File: src/rtl/hazard_unit_if.sv
// ---------------------------------------------------------------------------
// hazard_unit_if
//  Bundle between the pipeline datapath and hazard_unit.
//  Pipeline -> hazard unit : ihit, dhit, exm_dREN, exm_dWEN, exm_redirect,
//                            idex_MemRead, idex_rt_out, ifid_rs, ifid_rt
//  Hazard unit -> pipeline : pc_en, ifid_en, idex_en, exm_en, mwb_en,
//                            ifid_flush, idex_flush, exm_flush, redirect_take
//                            (+ stall_cnt, flush_cnt when HAZARD_STATS_EN)
//  Parameters: REG_W register-index width, CNT_W statistics counter width.
//  Optional feature macro: HAZARD_STATS_EN (adds the two counters).
//  Modports: master = pipeline side, slave = hazard_unit side.
// ---------------------------------------------------------------------------
interface hazard_unit_if #(
  parameter int REG_W = 5,
  parameter int CNT_W = 32
);
  typedef logic [REG_W-1:0] regIdx_t;
  typedef logic [CNT_W-1:0] cnt_t;

  // Pipeline status
  logic    ihit;
  logic    dhit;
  logic    exm_dREN;
  logic    exm_dWEN;
  logic    exm_redirect;
  logic    idex_MemRead;
  regIdx_t idex_rt_out;
  regIdx_t ifid_rs;
  regIdx_t ifid_rt;

  // Pipeline control
  logic    pc_en;
  logic    ifid_en;
  logic    idex_en;
  logic    exm_en;
  logic    mwb_en;
  logic    ifid_flush;
  logic    idex_flush;
  logic    exm_flush;
  logic    redirect_take;

`ifdef HAZARD_STATS_EN
  cnt_t    stall_cnt;
  cnt_t    flush_cnt;
`endif

  modport master (
    output ihit, dhit, exm_dREN, exm_dWEN, exm_redirect,
           idex_MemRead, idex_rt_out, ifid_rs, ifid_rt,
    input  pc_en, ifid_en, idex_en, exm_en, mwb_en,
           ifid_flush, idex_flush, exm_flush, redirect_take
`ifdef HAZARD_STATS_EN
    , input stall_cnt, flush_cnt
`endif
  );

  modport slave (
    input  ihit, dhit, exm_dREN, exm_dWEN, exm_redirect,
           idex_MemRead, idex_rt_out, ifid_rs, ifid_rt,
    output pc_en, ifid_en, idex_en, exm_en, mwb_en,
           ifid_flush, idex_flush, exm_flush, redirect_take
`ifdef HAZARD_STATS_EN
    , output stall_cnt, flush_cnt
`endif
  );
endinterface

File: src/rtl/hazard_unit.sv
// ---------------------------------------------------------------------------
// hazard_unit
//  Pipeline control for the hazards forwarding cannot hide: load-use,
//  data-memory wait, instruction-fetch miss and a taken branch/jump resolved
//  in EX/MEM. Produces PC / latch enables, latch flushes and the PC-mux
//  redirect select. Control outputs are combinational from state + inputs.
//
//  Ports:
//    CLK  in  system clock, rising edge
//    RST  in  asynchronous active-high reset
//    hz   hazard_unit_if.slave (status in, control out; see interface file)
//
//  Optional feature: define HAZARD_STATS_EN to add saturating stall_cnt and
//  flush_cnt counters (CNT_W bits, from the interface) on the interface.
// ---------------------------------------------------------------------------
module hazard_unit (
  input  logic           CLK,
  input  logic           RST,
  hazard_unit_if.slave   hz
);

  typedef enum logic [1:0] {
    RUN        = 2'd0,
    MEM_WAIT   = 2'd1,
    REDIR_PEND = 2'd2
  } state_t;

  state_t stateReg;
  state_t stateNext;

  logic memWait;
  logic loadUse;

  logic pcEn;
  logic ifidEn;
  logic idexEn;
  logic exmEn;
  logic mwbEn;
  logic ifidFlush;
  logic idexFlush;
  logic exmFlush;
  logic redirectTake;

  assign memWait = (hz.exm_dREN | hz.exm_dWEN) & ~hz.dhit;

  // A load writing $0 never creates a real dependency.
  assign loadUse = hz.idex_MemRead
                 & (hz.idex_rt_out != '0)
                 & ((hz.idex_rt_out == hz.ifid_rs) | (hz.idex_rt_out == hz.ifid_rt));

  // Control decode. Priority: memWait > redirect > loadUse > ~ihit > normal.
  always_comb begin
    pcEn         = 1'b1;
    ifidEn       = 1'b1;
    idexEn       = 1'b1;
    exmEn        = 1'b1;
    mwbEn        = 1'b1;
    ifidFlush    = 1'b0;
    idexFlush    = 1'b0;
    exmFlush     = 1'b0;
    redirectTake = 1'b0;
    stateNext    = RUN;

    if (RST) begin
      // Reset asserts immediately on the outputs, not just at the next edge.
      pcEn      = 1'b0;
      ifidEn    = 1'b0;
      idexEn    = 1'b0;
      exmEn     = 1'b0;
      mwbEn     = 1'b0;
      ifidFlush = 1'b1;
      idexFlush = 1'b1;
      exmFlush  = 1'b1;
      stateNext = RUN;
    end else if ((stateReg == REDIR_PEND) && !hz.dhit) begin
      // Memory still busy with a redirect queued: keep everything frozen.
      pcEn      = 1'b0;
      ifidEn    = 1'b0;
      idexEn    = 1'b0;
      exmEn     = 1'b0;
      mwbEn     = 1'b0;
      stateNext = REDIR_PEND;
    end else if ((stateReg == REDIR_PEND) || (!memWait && hz.exm_redirect)) begin
      // Redirect: every latch advances, the three younger stages take a
      // bubble, and the PC loads the target even if the fetch has not hit.
      ifidFlush    = 1'b1;
      idexFlush    = 1'b1;
      exmFlush     = 1'b1;
      redirectTake = 1'b1;
      stateNext    = RUN;
    end else if (memWait) begin
      // Freeze everything up to and including EX/MEM. MEM/WB only accepts
      // on dhit, which memWait excludes, so it is held as well.
      pcEn      = 1'b0;
      ifidEn    = 1'b0;
      idexEn    = 1'b0;
      exmEn     = 1'b0;
      mwbEn     = 1'b0;
      // A redirect seen during the wait is remembered and applied on dhit.
      stateNext = hz.exm_redirect ? REDIR_PEND : MEM_WAIT;
    end else if (loadUse) begin
      // Hold PC and IF/ID one cycle; ID/EX takes a bubble. The bubble clears
      // idex_MemRead so the stall cannot re-trigger on the same pair.
      pcEn      = 1'b0;
      ifidEn    = 1'b0;
      idexFlush = 1'b1;
      stateNext = RUN;
    end else if (!hz.ihit) begin
      // Fetch miss: hold PC, push a bubble into IF/ID, let the rest drain.
      pcEn      = 1'b0;
      ifidFlush = 1'b1;
      stateNext = RUN;
    end
  end

  always_ff @(posedge CLK or posedge RST) begin
    if (RST) begin
      stateReg <= RUN;
    end else begin
      stateReg <= stateNext;
    end
  end

  assign hz.pc_en         = pcEn;
  assign hz.ifid_en       = ifidEn;
  assign hz.idex_en       = idexEn;
  assign hz.exm_en        = exmEn;
  assign hz.mwb_en        = mwbEn;
  assign hz.ifid_flush    = ifidFlush;
  assign hz.idex_flush    = idexFlush;
  assign hz.exm_flush     = exmFlush;
  assign hz.redirect_take = redirectTake;

`ifdef HAZARD_STATS_EN
  // Saturating event counters: stall = PC held, flush = redirect applied.
  logic [$bits(hz.stall_cnt)-1:0] stallCntReg;
  logic [$bits(hz.flush_cnt)-1:0] flushCntReg;

  always_ff @(posedge CLK or posedge RST) begin
    if (RST) begin
      stallCntReg <= '0;
      flushCntReg <= '0;
    end else begin
      if (!pcEn && (stallCntReg != '1)) begin
        stallCntReg <= stallCntReg + 1'b1;
      end
      if (redirectTake && (flushCntReg != '1)) begin
        flushCntReg <= flushCntReg + 1'b1;
      end
    end
  end

  assign hz.stall_cnt = stallCntReg;
  assign hz.flush_cnt = flushCntReg;
`endif

endmodule

File: src/flat_wrapper.sv
// flat-port wrapper written by rule: the top's interface ports become plain ports
module hazard_unit_flat 
  (CLK, RST, hz_ihit, hz_dhit, hz_exm_dREN, hz_exm_dWEN, hz_exm_redirect, hz_idex_MemRead, hz_idex_rt_out, hz_ifid_rs, hz_ifid_rt, hz_pc_en, hz_ifid_en, hz_idex_en, hz_exm_en, hz_mwb_en, hz_ifid_flush, hz_idex_flush, hz_exm_flush, hz_redirect_take);
  hazard_unit_if #(.REG_W(5), .CNT_W(32)) hz_i ();
  input  logic CLK;
  input  logic RST;
  input wire logic [$bits(hz_i.ihit)-1:0] hz_ihit;
  input wire logic [$bits(hz_i.dhit)-1:0] hz_dhit;
  input wire logic [$bits(hz_i.exm_dREN)-1:0] hz_exm_dREN;
  input wire logic [$bits(hz_i.exm_dWEN)-1:0] hz_exm_dWEN;
  input wire logic [$bits(hz_i.exm_redirect)-1:0] hz_exm_redirect;
  input wire logic [$bits(hz_i.idex_MemRead)-1:0] hz_idex_MemRead;
  input wire logic [$bits(hz_i.idex_rt_out)-1:0] hz_idex_rt_out;
  input wire logic [$bits(hz_i.ifid_rs)-1:0] hz_ifid_rs;
  input wire logic [$bits(hz_i.ifid_rt)-1:0] hz_ifid_rt;
  output wire logic [$bits(hz_i.pc_en)-1:0] hz_pc_en;
  output wire logic [$bits(hz_i.ifid_en)-1:0] hz_ifid_en;
  output wire logic [$bits(hz_i.idex_en)-1:0] hz_idex_en;
  output wire logic [$bits(hz_i.exm_en)-1:0] hz_exm_en;
  output wire logic [$bits(hz_i.mwb_en)-1:0] hz_mwb_en;
  output wire logic [$bits(hz_i.ifid_flush)-1:0] hz_ifid_flush;
  output wire logic [$bits(hz_i.idex_flush)-1:0] hz_idex_flush;
  output wire logic [$bits(hz_i.exm_flush)-1:0] hz_exm_flush;
  output wire logic [$bits(hz_i.redirect_take)-1:0] hz_redirect_take;
  assign hz_i.ihit = hz_ihit;
  assign hz_i.dhit = hz_dhit;
  assign hz_i.exm_dREN = hz_exm_dREN;
  assign hz_i.exm_dWEN = hz_exm_dWEN;
  assign hz_i.exm_redirect = hz_exm_redirect;
  assign hz_i.idex_MemRead = hz_idex_MemRead;
  assign hz_i.idex_rt_out = hz_idex_rt_out;
  assign hz_i.ifid_rs = hz_ifid_rs;
  assign hz_i.ifid_rt = hz_ifid_rt;
  assign hz_pc_en = hz_i.pc_en;
  assign hz_ifid_en = hz_i.ifid_en;
  assign hz_idex_en = hz_i.idex_en;
  assign hz_exm_en = hz_i.exm_en;
  assign hz_mwb_en = hz_i.mwb_en;
  assign hz_ifid_flush = hz_i.ifid_flush;
  assign hz_idex_flush = hz_i.idex_flush;
  assign hz_exm_flush = hz_i.exm_flush;
  assign hz_redirect_take = hz_i.redirect_take;
  hazard_unit u_core (.CLK(CLK), .RST(RST), .hz(hz_i));
endmodule
File: config.mk
export PLATFORM = ihp-sg13g2
export DESIGN_NAME = hazard_unit_flat
export DESIGN_NICKNAME = d
export VERILOG_FILES = /design/src/rtl/hazard_unit_if.sv /design/src/rtl/hazard_unit.sv /design/src/flat_wrapper.sv
export SDC_FILE = /design/constraint.sdc
export NUM_CORES = 1
export LEC_CHECK = 0
export BUFFER_PORTS_ARGS = -buffer_cell sg13g2_buf_2
export CAP_MARGIN = 20
export CORE_AREA = 17 17 80 83
export DETAILED_ROUTE_END_ITERATION = 12
export DIE_AREA = 0 0 97 100
export SLEW_MARGIN = 20
export SYNTH_ARGS = -nofsm -noshare
export SYNTH_HDL_FRONTEND = slang
export SYNTH_SLANG_ARGS = --single-unit
File: constraint.sdc
create_clock -name CLK -period 0.85 [get_ports CLK]
set_input_delay 0.085 -clock CLK [delete_from_list [all_inputs] [get_ports CLK]]
set_output_delay 0.085 -clock CLK [all_outputs]
set_load 0.02 [all_outputs]
**Yosys cells after proc, flatten, opt, wreduce, memory -nomap -nowiden**

Cells that the tools add are included.

- Register bits: 2
- Bits of input ports: 23
- Output and inout bits: 9
- Word-level logic and storage cells: 51

- Equal/unequal tests: 3
- Multiplexer cells: 35
- Bitwise logic cells: 6
- Reduce and logical (&&, ||, !) cells: 6

Operators with widths:

| kind | number |
|---|---|
| 1-bit 2-to-1 mux | 30 |
| 5-bit equality test | 2 |
| 2-bit 2-to-1 mux | 5 |
| 5-bit nonzero test | 1 |
| 1-bit AND | 3 |
| 2-bit equality test, second input constant | 1 |
| 1-bit logical AND | 2 |
| 1-bit zero test | 2 |
| 1-bit OR | 2 |
| 1-bit logical OR | 1 |
| 1-bit inverter | 1 |

**Longest topological paths before layout**

Gate-level depths: netlist of run 1.

- Depth in word-level cells: 8
- Mapped depth: 5
- Gate-level depth less buffers: 5

**Worst setup path after synthesis of run 1**

OpenSTA, ideal clock, no wires.

- Path type: register -> output
- From: reg u_core.stateReg[0]
- To: out hz_pc_en
- Data arrival time: 0.710 ns
- Required time: 0.765 ns
- Path slack: 0.055 ns
- Stages on the path, launching flop included: 6
- Path buffers: 0
- Cell sequence: dfrbpq_1 > nand2b_1 > a21o_2 > nand2_2 > a21oi_1 > nor2b_1

- Word-level cells in the longest chain between the ends: 5
- Elaborated cells between the ends (all ways): 6
- Classes of those cells: eq/ne: 1; mux: 3; reduce/logical: 2

RTL lines:

| item | line | text |
|---|---|---|
| start: declaration | hazard_unit.sv:28 | `state_t stateReg;` |
| start signal: assignment | hazard_unit.sv:120 | `stateReg <= stateNext;` |
| 2-bit equality test * | hazard_unit.sv:75, hazard_unit.sv:83 |  |
| 1-bit logical OR | hazard_unit.sv:83 | `end else if ((stateReg == REDIR_PEND) \|\| (!memWait && hz.exm_redirect)) begin` |
| 1-bit 2-to-1 mux | hazard_unit.sv:83 |  |
| 1-bit 2-to-1 mux * | hazard_unit.sv:75 | `end else if ((stateReg == REDIR_PEND) && !hz.dhit) begin` |
| 1-bit 2-to-1 mux * | hazard_unit.sv:64 | `if (RST) begin` |
| end: declaration | flat_wrapper.sv:16 | `output wire logic [$bits(hz_i.pc_en)-1:0] hz_pc_en;` |

Every way passes the cells marked *; elsewhere a longest branch is shown, timed or not.

**Worst setup path after layout of run 1**

- From: reg u_core.stateReg[0]
- To: out hz_idex_flush

- Word-level cells in the longest chain between the ends: 5
- Elaborated cells between the ends (all ways): 6
- Classes of those cells: eq/ne: 1; mux: 3; reduce/logical: 2

RTL lines:

| item | line | text |
|---|---|---|
| 2-bit equality test * | hazard_unit.sv:75, hazard_unit.sv:83 |  |
| 1-bit logical OR | hazard_unit.sv:83 |  |
| 1-bit 2-to-1 mux | hazard_unit.sv:83 |  |
| 1-bit 2-to-1 mux * | hazard_unit.sv:75 |  |
| 1-bit 2-to-1 mux * | hazard_unit.sv:64 |  |
| end: declaration | flat_wrapper.sv:22 | `output wire logic [$bits(hz_i.idex_flush)-1:0] hz_idex_flush;` |

Marked as above.

==> results of run 1 <==
==> stage by stage <==
step                setup TNS [ns]  utilization (%)  setup slack, ns
CTS                         -1.104            25.24          -0.1354
detailed placement         -0.3122            23.56         -0.08942
floorplan                        0                -          0.05545
global route                -1.298            29.33          -0.1632
finish                     -0.8107            29.33          -0.1038
global placement           -0.2404            23.56         -0.07260
==> cell usage in the layout, fill, tap and decap left out <==
master and instances:
sg13g2_inv_1 1, sg13g2_buf_16 1, sg13g2_a21oi_2 1, sg13g2_nand2_2 1, sg13g2_nand2b_1 1, sg13g2_nor2_1 5, sg13g2_nor2b_2 2, sg13g2_or4_1 1
sg13g2_xor2_1 10, sg13g2_or2_1 1, sg13g2_nor3_2 3, sg13g2_dfrbpq_1 2, sg13g2_a21oi_1 1, sg13g2_nand3_1 1, sg13g2_inv_2 1, sg13g2_buf_2 27
sg13g2_a21o_2 1, sg13g2_nor3_1 1, sg13g2_buf_8 7, sg13g2_o21ai_1 5, sg13g2_a22oi_1 1, sg13g2_buf_1 8, sg13g2_nor2b_1 1, sg13g2_nor2_2 1
sg13g2_nor4_1 1, sg13g2_nand2b_2 1, sg13g2_a21o_1 2
==> logic make-up after synthesis <==
kind of cell,Yosys count,share of synthesized area [%]
and+or+nand+nor,20,33.65
xor gates and xnor gates,10,25.16
DFF,2,16.98
AOI/OAI and AO/OA,11,19.81
buffers and inverters,4,4.403
==> final cells by class <==
class / count / area, µm²
clock buffers: 3 / 27.22
inverters: 2 / 12.70
multi-input cells: 41 / 482.6
fillers: 282 / 2667
repair buffers: 40 / 486.3
flip-flops and latches: 2 / 97.98
==> worst max-delay path, cell delays in order, from the launching register on <==
cell	delay [ns]
sg13g2_dfrbpq_1	0.16
sg13g2_nand2b_2	0.12
sg13g2_a21o_2	0.16
sg13g2_buf_1	0.08
sg13g2_a21o_1	0.13
sg13g2_buf_8	0.08
==> metal layers <==
| layer | vias up | share of wire, % |
|---|---|---|
| Metal1 | 244 | - |
| Metal2 | 170 | 60 |
| Metal3 | 4 | 40 |
| Metal4 | 0 | 0.50 |
| Metal5 | - | 0 |
==> worst paths after layout <==
path	startpoint	end	slack, ns	cells past startpoint
setup / recovery	u_core.stateReg[0]$_DFF_PP0_	hz_idex_flush	-0.10	5
hold / removal	hz_dhit	u_core.stateReg[1]$_DFF_PP0_	0.17	3
setup reg to reg	u_core.stateReg[0]$_DFF_PP0_	u_core.stateReg[0]$_DFF_PP0_	0.15	4
hold reg to reg	u_core.stateReg[1]$_DFF_PP0_	u_core.stateReg[1]$_DFF_PP0_	0.38	3
max in group asynchronous	RST	u_core.stateReg[1]$_DFF_PP0_	0.57	2
min in group asynchronous	RST	u_core.stateReg[0]$_DFF_PP0_	0.26	2
==> report_power, final <==
part	internal, mW	total [mW]	switching [mW]
Combinational	0.122	0.214	0.0916
Sequential	0.132	0.133	0.000664
Clock	0.0684	0.104	0.0354
==> timing repair <==
action                                  in CTS  in global routing
pin swaps                                    1                  5
gates resized for setup                      3                 13
endpoints found under the setup margin       9                  9
setup buffers                                2                  1
==> synth_stat cells <==
master | count | area [µm²]
sg13g2_buf_1 | 2 | 14.52
sg13g2_nand2_2 | 1 | 10.89
sg13g2_a21o_1 | 2 | 25.40
sg13g2_or2_1 | 1 | 9.072
sg13g2_a21o_2 | 1 | 14.52
sg13g2_o21ai_1 | 5 | 45.36
sg13g2_nor3_1 | 2 | 18.14
sg13g2_xor2_1 | 10 | 145.2
sg13g2_inv_1 | 2 | 10.89
sg13g2_nor4_1 | 1 | 10.89
sg13g2_a22oi_1 | 1 | 10.85
sg13g2_nand2b_1 | 2 | 18.14
sg13g2_nor2_1 | 6 | 43.55
sg13g2_nor2b_1 | 3 | 27.22
sg13g2_a21oi_1 | 2 | 18.14
sg13g2_nor3_2 | 2 | 32.66
sg13g2_or4_1 | 1 | 14.52
sg13g2_nand3_1 | 1 | 9.072
sg13g2_dfrbpq_1 | 2 | 97.98
==> run metrics, run 1 <==
status finished with violations; failing checks setup timing; GRT Util Overall under 10%; DR iter-0 viols 44; number of cell rows 16; CTS Buf Count 3; Non-Filler Cell Area, Final roughly 1100 µm²; worst slew margin relative to its limit between 90% and 100%; Crit. End Element output pin; maximum resistive drop on vdd between 900 and 1000 µV; height of the die roughly 100 µm; Max Fanout on Critical Path 5; hold violation total from the final report 0; final critical-path required period 0.9538 ns; leakage power between 150 and 200 nW; Metal4 Wirelength approximately 10 µm; Total Power about 0.45 mW; number of global-route vias before repair 444; number of unique standard cell types used by synthesis 19; required time at the worst-slack endpoint 0.76 ns; cell count after synthesis 47; number of flip-flops under the largest register name 2; Die X 97 µm; Hold Buf Count CTS 0; TritonCTS clock tree built; share of post-route cells with drive strength above 1 between 50% and 60%; placed inst area around 900 µm²; Post-Syn Area per Cell approximately 12 µm²; Clk Tree Root Cell sg13g2_buf_2; kind of critical path flop to output pin; Synth-to-Final Area Change 91.82%; GR Overflow Total 0; Die Footprint approximately 9700 µm²; DRC violations left 0; Metal3 track demand over resource in global routing 4.064%; max cap viols 0; global placer's final weighted congestion about 0.53; global-route wire length before repair 2.829 mm; number of vias per cell 4.750; number of vias in the routed layout about 420; number of warnings printed during yosys synthesis 1; Final Skew 0.001089 ns; Startpoint Class flop; Worst-Skew Late Latency roughly 0.13 ns; number of flip-flops and latches in the synthesized netlist 2; max-fanout violation count 0; Routed Metal3 length 791 µm; maximum clock insertion buffer count 2; arrival time of data at the critical path endpoint ~0.87 ns; final worst path period share 112.2%; diode insertion count for antenna repair 0; area of the core around 3800 µm²; worst-case setup margin in the final layout -0.1038 ns; post-synth net total 70; biggest registers after layout u_core.stateReg x2; Placed Cells incl. Taps around 80; routing usage on Metal4 0%; DRT Metal2 WL between 1 and 1.5 mm; Port Buffer Count 31; 1st-pass router iterations 3; residual antenna-violating net count after detailed routing 0; Metal2 Usage GRT 7.672%; tapcell count 0; H-tree Lvls 1; pin count of the biggest net entering global routing 7; hold crit path type input pin to flop; number of top-level pins 32; number of non-filler instances in the completed layout a little under 90; Syn Std Cell Area between 500 and 600 µm²; post-detailed-placement half-perimeter wirelength approximately 1.6 mm; number of max-slew violations in the final report 0; Detailed Route WL a little under 2 mm; transition time at the pin with the least slew margin about 0.19 ns; Largest Register u_core.stateReg; TritonCTS sink count 2; highest-utilization routing layer at the global route stage Metal2; hold slack approximately 0.17 ns; Worst-path clk slew roughly 0.020 ns; RSZ-0062 raised after global routing yes; Setup-failing EPs final 9; Max Fclk approximately 1000 MHz; Routed wire per std cell about 23 µm; power density over the cells 406.8 nW/µm²; initial standard-cell utilization of the core 15.29%; number of antenna violations at the first check in global routing 0; share of the yosys chip area belonging to registers between 10% and 20%; Post-layout nets roughly 110
Note: power is estimated with default switching activity, not from simulation.
==> run 2: changes to the inputs <==
CELL_PAD_IN_SITES_DETAIL_PLACEMENT = 1   (was unset)
CELL_PAD_IN_SITES_GLOBAL_PLACEMENT = 2   (was unset)
PLACE_DENSITY_LB_ADDON = 0.1   (was unset)
SKIP_LAST_GASP = 1   (was unset)
==> run 2 against run 1 <==
  * The run still ends with setup timing unresolved
  * Non-clock buffer count is 4 higher
  * Clock skew hardly changed
  * First-iteration DRC count is 84% lower
  * Sequential cell count stayed put
  * Register-to-register slack worse by 0.04 ns
  * Core utilization is 1.1 points lower
  * Sequential share of layout area is 0.33 points higher
  * Critical endpoint is now hz_exm_en
  * Largest power group unchanged
==> run metrics, run 2 (synthesis gave the netlist of run 1 again) <==
status finished with violations (unchanged); failing checks setup timing (unchanged); part of the power in combinational logic 46.3% (was 47.4%); most frequent standard cell in the layout excluding fill and tap cells sg13g2_buf_2 (unchanged); maximum resistive drop on vdd 1000 µV (was 921.7 µV); residual antenna-violating net count after detailed routing 0 (unchanged); Largest Register u_core.stateReg (unchanged); Placed Cells incl. Taps 86 (was 82); Die X 97 µm (unchanged); utilization after layout 28.27% (was 29.33%); tapcell count 0 (unchanged); origin of the worst setup path u_core.stateReg[0]$_DFF_PP0_ (unchanged); max cap viols 0 (unchanged); Register-to-Register Path Depth 5 (was 4); power density over the cells 409.4 nW/µm² (was 406.8 nW/µm²); diode insertion count for antenna repair 0 (unchanged); hold crit path type input pin to flop (unchanged); required time at the worst-slack endpoint 0.76 ns (about the same); CTS Buf Count 3 (unchanged); RSZ-0062 raised after global routing yes (unchanged); 1st-pass router iterations 2 (was 3); TritonCTS sink count 2 (unchanged); Startpoint Class flop (unchanged); proportion of total power due to net switching 28.70% (was 28.37%); number of flip-flops under the largest register name 2 (unchanged); final critical-path required period 0.9471 ns (was 0.9538 ns); part of the total power dissipated in the clock network 23.3% (was 23.1%); Max Fanout on Critical Path 5 (unchanged); arrival time of data at the critical path endpoint 0.86 ns (was 0.87 ns); number of antenna violations at the first check in global routing 0 (unchanged); height of the die 100 µm (unchanged); initial standard-cell utilization of the core 15.29% (unchanged); max-fanout violation count 0 (unchanged); Setup-failing EPs final 9 (unchanged); Post-layout nets 117 (was 113); number of vias in the routed layout 441 (was 418); worst slew margin relative to its limit 92.78% (was 92.35%); capturing element of the worst setup path hz_exm_en (was hz_idex_flush); reg-to-reg setup timing slack 0.11 ns (was 0.15 ns); Detailed Route WL 2.047 mm (was 1.990 mm); Worst Hold Path Cells 3 (unchanged); maximum clock insertion buffer count 2 (unchanged); TritonCTS clock tree built (unchanged); area of the core 3774 µm² (unchanged); H-tree Lvls 1 (unchanged); DRC violations left 0 (unchanged); Crit. End Element output pin (unchanged); final worst path period share 111.4% (was 112.2%); worst-case setup margin in the final layout -0.09715 ns (was -0.1038 ns); Synth-to-Final Area Change 84.91% (was 91.82%); number of non-filler instances in the completed layout 92 (was 88); GR Overflow Total 0 (unchanged); leakage power 166.0 nW (was 172.6 nW); reg-to-reg startpoint u_core.stateReg[0]$_DFF_PP0_ (unchanged); global placer's final weighted congestion 0.5771 (was 0.5307); Routed wire per std cell 22.25 µm (was 22.61 µm); Sw Pwr 0.1254 mW (was 0.1277 mW); Die Footprint 9700 µm² (unchanged); Final Skew 0.001096 ns (was 0.001089 ns); DR iter-0 viols 7 (was 44); pin count of the biggest net entering global routing 6 (was 7); Worst-path clk slew 0.02 ns (about the same); Max Fclk 1056 MHz (was 1048 MHz); transition time at the pin with the least slew margin 0.1809 ns (was 0.1919 ns); relative contribution of sequential cells to total power 30.4% (was 29.5%); Hold Buf Count CTS 0 (unchanged); endpoint of the worst register-to-register path u_core.stateReg[0]$_DFF_PP0_ (unchanged); number of cell rows 16 (unchanged); global-route wire length before repair 3.319 mm (was 2.829 mm); Worst-Skew Late Latency 0.13 ns (about the same); GRT Util Overall 3.220% (was 2.797%); number of global-route vias before repair 531 (was 444); biggest registers after layout u_core.stateReg x2 (unchanged); kind of critical path flop to output pin (unchanged); Port Buffer Count 31 (unchanged); post-detailed-placement half-perimeter wirelength 1.793 mm (was 1.622 mm); hold violation total from the final report 0 (unchanged); internal cell power 0.3112 mW (was 0.3223 mW); number of top-level pins 32 (unchanged); Clk Tree Root Cell sg13g2_buf_2 (unchanged); number of max-slew violations in the final report 0 (unchanged); share of post-route cells with drive strength above 1 48.91% (was 52.27%); hold slack 0.1707 ns (was 0.1660 ns); most frequent cells in the layout sg13g2_buf_2, sg13g2_buf_1, sg13g2_xor2_1 (was sg13g2_buf_2, sg13g2_xor2_1, sg13g2_buf_1); number of vias per cell 4.793 (was 4.750)
## run 2: what timing repair did
action | in CTS | in global routing
pin swaps | 2 | 2
gates resized for setup | 6 | 5
setup buffers | 3 | 1
cloned | 0 | 0
endpoints found under the setup margin | 9 | 10
## run 2: layout make-up
class	instances	area, µm²
fillers	305	2707
multi-input cells	41	479.0
repair buffers	44	450.0
flip-flops and latches	2	97.98
clock buffers	3	27.22
inverters	2	12.70
## run 2: critical path, cell delays in order, from the launching register on
cell             delay [ns]
sg13g2_dfrbpq_1        0.16
sg13g2_nand2b_2        0.12
sg13g2_a21o_2          0.16
sg13g2_nand2_2         0.05
sg13g2_buf_2           0.09
sg13g2_inv_2           0.06
sg13g2_buf_8           0.09
## run 2: worst min path at each step
| stage | startpoint | end | slack [ns] |
|---|---|---|---|
| 2_1_floorplan | hz_exm_redirect | u_core.stateReg[1]$_DFF_PP0_ | 0.20 |
| 3_3_place_gp | hz_dhit | u_core.stateReg[1]$_DFF_PP0_ | 0.30 |
| 3_5_place_dp | hz_dhit | u_core.stateReg[1]$_DFF_PP0_ | 0.30 |
| 4_1_cts | hz_dhit | u_core.stateReg[1]$_DFF_PP0_ | 0.16 |
| 5_1_grt | hz_exm_redirect | u_core.stateReg[1]$_DFF_PP0_ | 0.19 |
| 6_report | hz_dhit | u_core.stateReg[0]$_DFF_PP0_ | 0.17 |
## run 2: power groups by stage
stage | sequential (mW) | combinational (mW) | clock [mW]
floorplan | 0.133 | 0.0841 | 0
global placement | 0.133 | 0.174 | 0
detailed placement | 0.133 | 0.172 | 0
CTS | 0.132 | 0.196 | 0.104
global route | 0.133 | 0.222 | 0.114
finish | 0.133 | 0.202 | 0.102
## run 2: routing by layer
| layer | track usage (%) | part of all wire (%) | vias to the layer above | routed length [µm] |
|---|---|---|---|---|
| Metal5 | 0 | 0 | - | 0 |
| Metal4 | 0 | 0 | 0 | 0 |
| Metal3 | 5.431 | 49 | 0 | 1008 |
| Metal2 | 7.778 | 51 | 191 | 1039 |
| Metal1 | - | - | 250 | - |
## run 2: per-stage QoR
stage | setup slack, ns | instance area [µm²] | setup TNS, ns | power [mW]
2_1_floorplan | 0.05545 | 577.0 | 0 | 0.2174
3_3_place_gp | -0.08601 | 918.1 | -0.2919 | 0.3070
3_5_place_dp | -0.08887 | 918.1 | -0.2485 | 0.3052
4_1_cts | -0.1522 | 1032 | -1.223 | 0.4330
5_1_grt | -0.1710 | 1067 | -1.450 | 0.4694
6_report | -0.09715 | 1067 | -0.7487 | 0.4367
==> run 3: changes to the inputs <==
ABC_AREA = 1   (was unset)
HOLD_SLACK_MARGIN = 0.08   (was unset)
==> run 3 against run 2 <==
  * The run still ends with setup timing unresolved
  * Area after synthesis up 3.1%
  * Global-route usage down 0.26 points
  * Die area unchanged
  * Clock power about the same
  * Combinational power up 5%
  * First-iteration DRC count up 86%
  * Cell count up 6.5%
  * Synthesized cell count up 11%
  * Cell area up 0.85%
  * Sequential cell count unchanged
  * Highest routed layer unchanged
==> run metrics, run 3 <==
diode insertion count for antenna repair 0 (unchanged); leading post-synthesis cells by cell area sg13g2_xnor2_1, sg13g2_dfrbpq_1, sg13g2_nand2_2 (was sg13g2_xor2_1, sg13g2_dfrbpq_1, sg13g2_o21ai_1); reg-to-reg setup timing slack 0.17 ns (was 0.11 ns); required time at the worst-slack endpoint 0.76 ns (about the same); Worst-path clk slew 0.02 ns (about the same); number of max-slew violations in the final report 0 (unchanged); Routed wire per std cell 19.61 µm (was 22.25 µm); global-route wire length before repair 3.009 mm (was 3.319 mm); Worst-Skew Late Latency 0.13 ns (about the same); Crit. End Element output pin (unchanged); arrival time of data at the critical path endpoint 0.88 ns (was 0.86 ns); number of antenna violations at the first check in global routing 0 (unchanged); number of vias in the routed layout 425 (was 441); Post-synth top flop sg13g2_dfrbpq_1 (unchanged); Metal3 track demand over resource in global routing 5.355% (was 5.431%); initial standard-cell utilization of the core 15.77% (was 15.29%); hold crit path type input pin to flop (unchanged); post-detailed-placement half-perimeter wirelength 1.724 mm (was 1.793 mm); final worst path period share 113.6% (was 111.4%); biggest registers after layout u_core.stateReg x2 (unchanged); Crit path largest cell delay 0.16 ns (about the same); share of post-route cells with drive strength above 1 51.02% (was 48.91%); Metal2 Usage GRT 6.660% (was 7.778%); H-tree Lvls 1 (unchanged); Largest Register u_core.stateReg (unchanged); Startpoint Class flop (unchanged); 1st-pass router iterations 3 (was 2); post-synth net total 75 (was 70); most frequent standard cell in the layout excluding fill and tap cells sg13g2_buf_2 (unchanged); number of top-level pins 32 (unchanged); height of the die 100 µm (unchanged); Detailed Route WL 1.922 mm (was 2.047 mm); area of the core 3774 µm² (unchanged); Synth-to-Final Area Change 80.79% (was 84.91%); cell taking the most area after synthesis sg13g2_xnor2_1 (was sg13g2_xor2_1); Worst Hold Path EP u_core.stateReg[0]$_DFF_PP0_ (unchanged); min-delay src hz_exm_redirect (was hz_dhit); number of vias per cell 4.337 (was 4.793); highest-utilization routing layer at the global route stage Metal2 (unchanged); Non-Filler Cell Area, Final 1076 µm² (was 1067 µm²); power density over the cells 417.5 nW/µm² (was 409.4 nW/µm²); number of unique standard cell types used by synthesis 18 (was 19); placed inst area 943.5 µm² (was 918.1 µm²); residual antenna-violating net count after detailed routing 0 (unchanged); TritonCTS clock tree built (unchanged); Port Buffer Count 31 (unchanged); worst slew margin relative to its limit 90.72% (was 92.78%); tapcell count 0 (unchanged); Post-Syn Area per Cell 11.44 µm² (was 12.28 µm²); Die X 97 µm (unchanged); failing checks setup timing (unchanged); max-fanout violation count 0 (unchanged); pin count of the biggest net entering global routing 5 (was 6); DR iter-0 viols 13 (was 7); maximum resistive drop on vdd 1463 µV (was 1000 µV); Worst Hold Path Cells 2 (was 3); fraction of synthesized cell area taken by the top area cell type 17.07% (was 25.16%); reg-to-reg startpoint u_core.stateReg[1]$_DFF_PP0_ (was u_core.stateReg[0]$_DFF_PP0_); most frequent cells in the layout sg13g2_buf_2, sg13g2_buf_1, sg13g2_xnor2_1, sg13g2_nand2_1 (was sg13g2_buf_2, sg13g2_buf_1, sg13g2_xor2_1); Post-layout nets 123 (was 117); final critical-path required period 0.9655 ns (was 0.9471 ns); RSZ-0062 raised after global routing yes (unchanged); hold violation total from the final report 0 (unchanged); Max Fanout on Critical Path 2 (was 5); DRC violations left 0 (unchanged); number of flip-flops under the largest register name 2 (unchanged); Die Footprint 9700 µm² (unchanged); cell types with the highest counts after synthesis sg13g2_nand2_1, sg13g2_xnor2_1, sg13g2_inv_1, sg13g2_nand2_2, sg13g2_nor2_1 (was sg13g2_xor2_1, sg13g2_nor2_1, sg13g2_o21ai_1, sg13g2_nor2b_1); Register-to-Register Path Depth 5 (unchanged); worst-case setup margin in the final layout -0.1155 ns (was -0.09715 ns); number of warnings printed during yosys synthesis 1 (unchanged); status finished with violations (unchanged); Final Skew 0.0005359 ns (was 0.001096 ns); TritonCTS sink count 2 (unchanged); number of flip-flops and latches in the synthesized netlist 2 (unchanged); cell count after synthesis 52 (was 47); routing usage on Metal4 0% (unchanged); Max Fclk 1036 MHz (was 1056 MHz); kind of critical path flop to output pin (unchanged); leakage power 165.8 nW (was 166.0 nW); Clk Tree Root Cell sg13g2_buf_2 (unchanged); number of cell rows 16 (unchanged); GRT Util Overall 2.964% (was 3.220%); CTS Buf Count 3 (unchanged); Total Power 0.4492 mW (was 0.4367 mW); Worst path slowest cell sg13g2_dfrbpq_1 (unchanged); GR Overflow Total 0 (unchanged); max cap viols 0 (unchanged); global placer's final weighted congestion 0.4911 (was 0.5771); maximum clock insertion buffer count 2 (unchanged); Syn Std Cell Area 595.1 µm² (was 577.0 µm²); endpoint of the worst register-to-register path u_core.stateReg[1]$_DFF_PP0_ (was u_core.stateReg[0]$_DFF_PP0_); number of global-route vias before repair 517 (was 531); share of the yosys chip area belonging to registers 16.46% (was 16.98%); transition time at the pin with the least slew margin 0.2328 ns (was 0.1809 ns); CP Cell Sequence nor2b_2 > buf_2 > a21oi_2 > nor2_2 > nor2_2 > inv_2 > a21o_1 > buf_2 (was nand2b_2 > a21o_2 > nand2_2 > buf_2 > inv_2 > buf_8); Setup-failing EPs final 9 (unchanged); crit-path leading delay family buffers and inverters (unchanged); Buf/Inv on CP 3 (unchanged)
-- run 3: cell types whose count changed after synthesis, moves of 2 or more --
cell,delta
sg13g2_nor3_2,-2
sg13g2_nand2_2,+4
sg13g2_inv_1,+3
sg13g2_xnor2_1,+7
sg13g2_nor2_2,+3
sg13g2_nand2_1,+7
sg13g2_nand2b_1,-2
sg13g2_xor2_1,-7
sg13g2_o21ai_1,-2
sg13g2_a21oi_2,+2
-- run 3: timing repair --
action / CTS / global route
setup endpoints to repair: 9 / 9
resized for setup: 9 / 1
pin swaps: 5 / 3
hold buffers: 0 / 0
setup buffers: 3 / 1
-- run 3: logic make-up after synthesis --
kind of cell           after synthesis  synth area share (%)
flip-flops                           2                 16.46
XOR/XNOR                            10                 24.39
AO/OA/AOI/OAI                        7                 13.11
AND/OR/NAND/NOR                     25                 37.80
buffers and inverters                8                 8.232
-- run 3: area by class of cell --
class | instances | area, µm²
Clock buffer | 3 | 27.22
Fill cell | 309 | 2698
Inverter | 6 | 36.29
Multi-Input combinational cell | 42 | 448.2
Sequential cell | 2 | 97.98
Timing Repair Buffer | 45 | 466.3
-- run 3: stage by stage --
| step | worst slack, ns | utilization (%) | TNS, ns | hold WS [ns] | instances |
|---|---|---|---|---|---|
| floorplan | 0.05071 | - | 0 | 0.1453 | 52 |
| global placement | -0.04984 | 25.00 | -0.1670 | 0.2371 | 92 |
| detailed placement | -0.05214 | 25.00 | -0.1876 | 0.2392 | 92 |
| CTS | -0.1362 | 28.75 | -0.8062 | 0.1023 | 98 |
| global route | -0.2049 | 28.51 | -1.419 | 0.1072 | 98 |
| finish | -0.1155 | 28.51 | -0.6082 | 0.1033 | 98 |
-- run 3: metal layers --
metal   vias to the layer above  wire (µm)
Metal1                      252          -
Metal2                      173        970
Metal3                        0        951
Metal4                        0          0
Metal5                        -          0
-- run 3: how the worst max path moves through the flow --
| stage | cells after the start | to | start | slack, ns |
|---|---|---|---|---|
| 3_3_place_gp | 7 | hz_pc_en | hz_exm_dREN | -0.05 |
| 2_1_floorplan | 7 | hz_ifid_flush | u_core.stateReg[1]$_DFF_PP0_ | 0.05 |
| 5_1_grt | 7 | hz_pc_en | u_core.stateReg[1]$_DFF_PP0_ | -0.20 |
| 6_report | 8 | hz_ifid_flush | u_core.stateReg[1]$_DFF_PP0_ | -0.12 |
| 4_1_cts | 8 | hz_ifid_flush | u_core.stateReg[1]$_DFF_PP0_ | -0.14 |
| 3_5_place_dp | 9 | hz_idex_flush | hz_idex_rt_out[2] | -0.05 |
-- run 3: power breakdown --
part	switching [mW]	internal, mW
Combinational	0.0954	0.118
Clock	0.0346	0.0684
Sequential	0.000610	0.132
Total	0.131	0.318
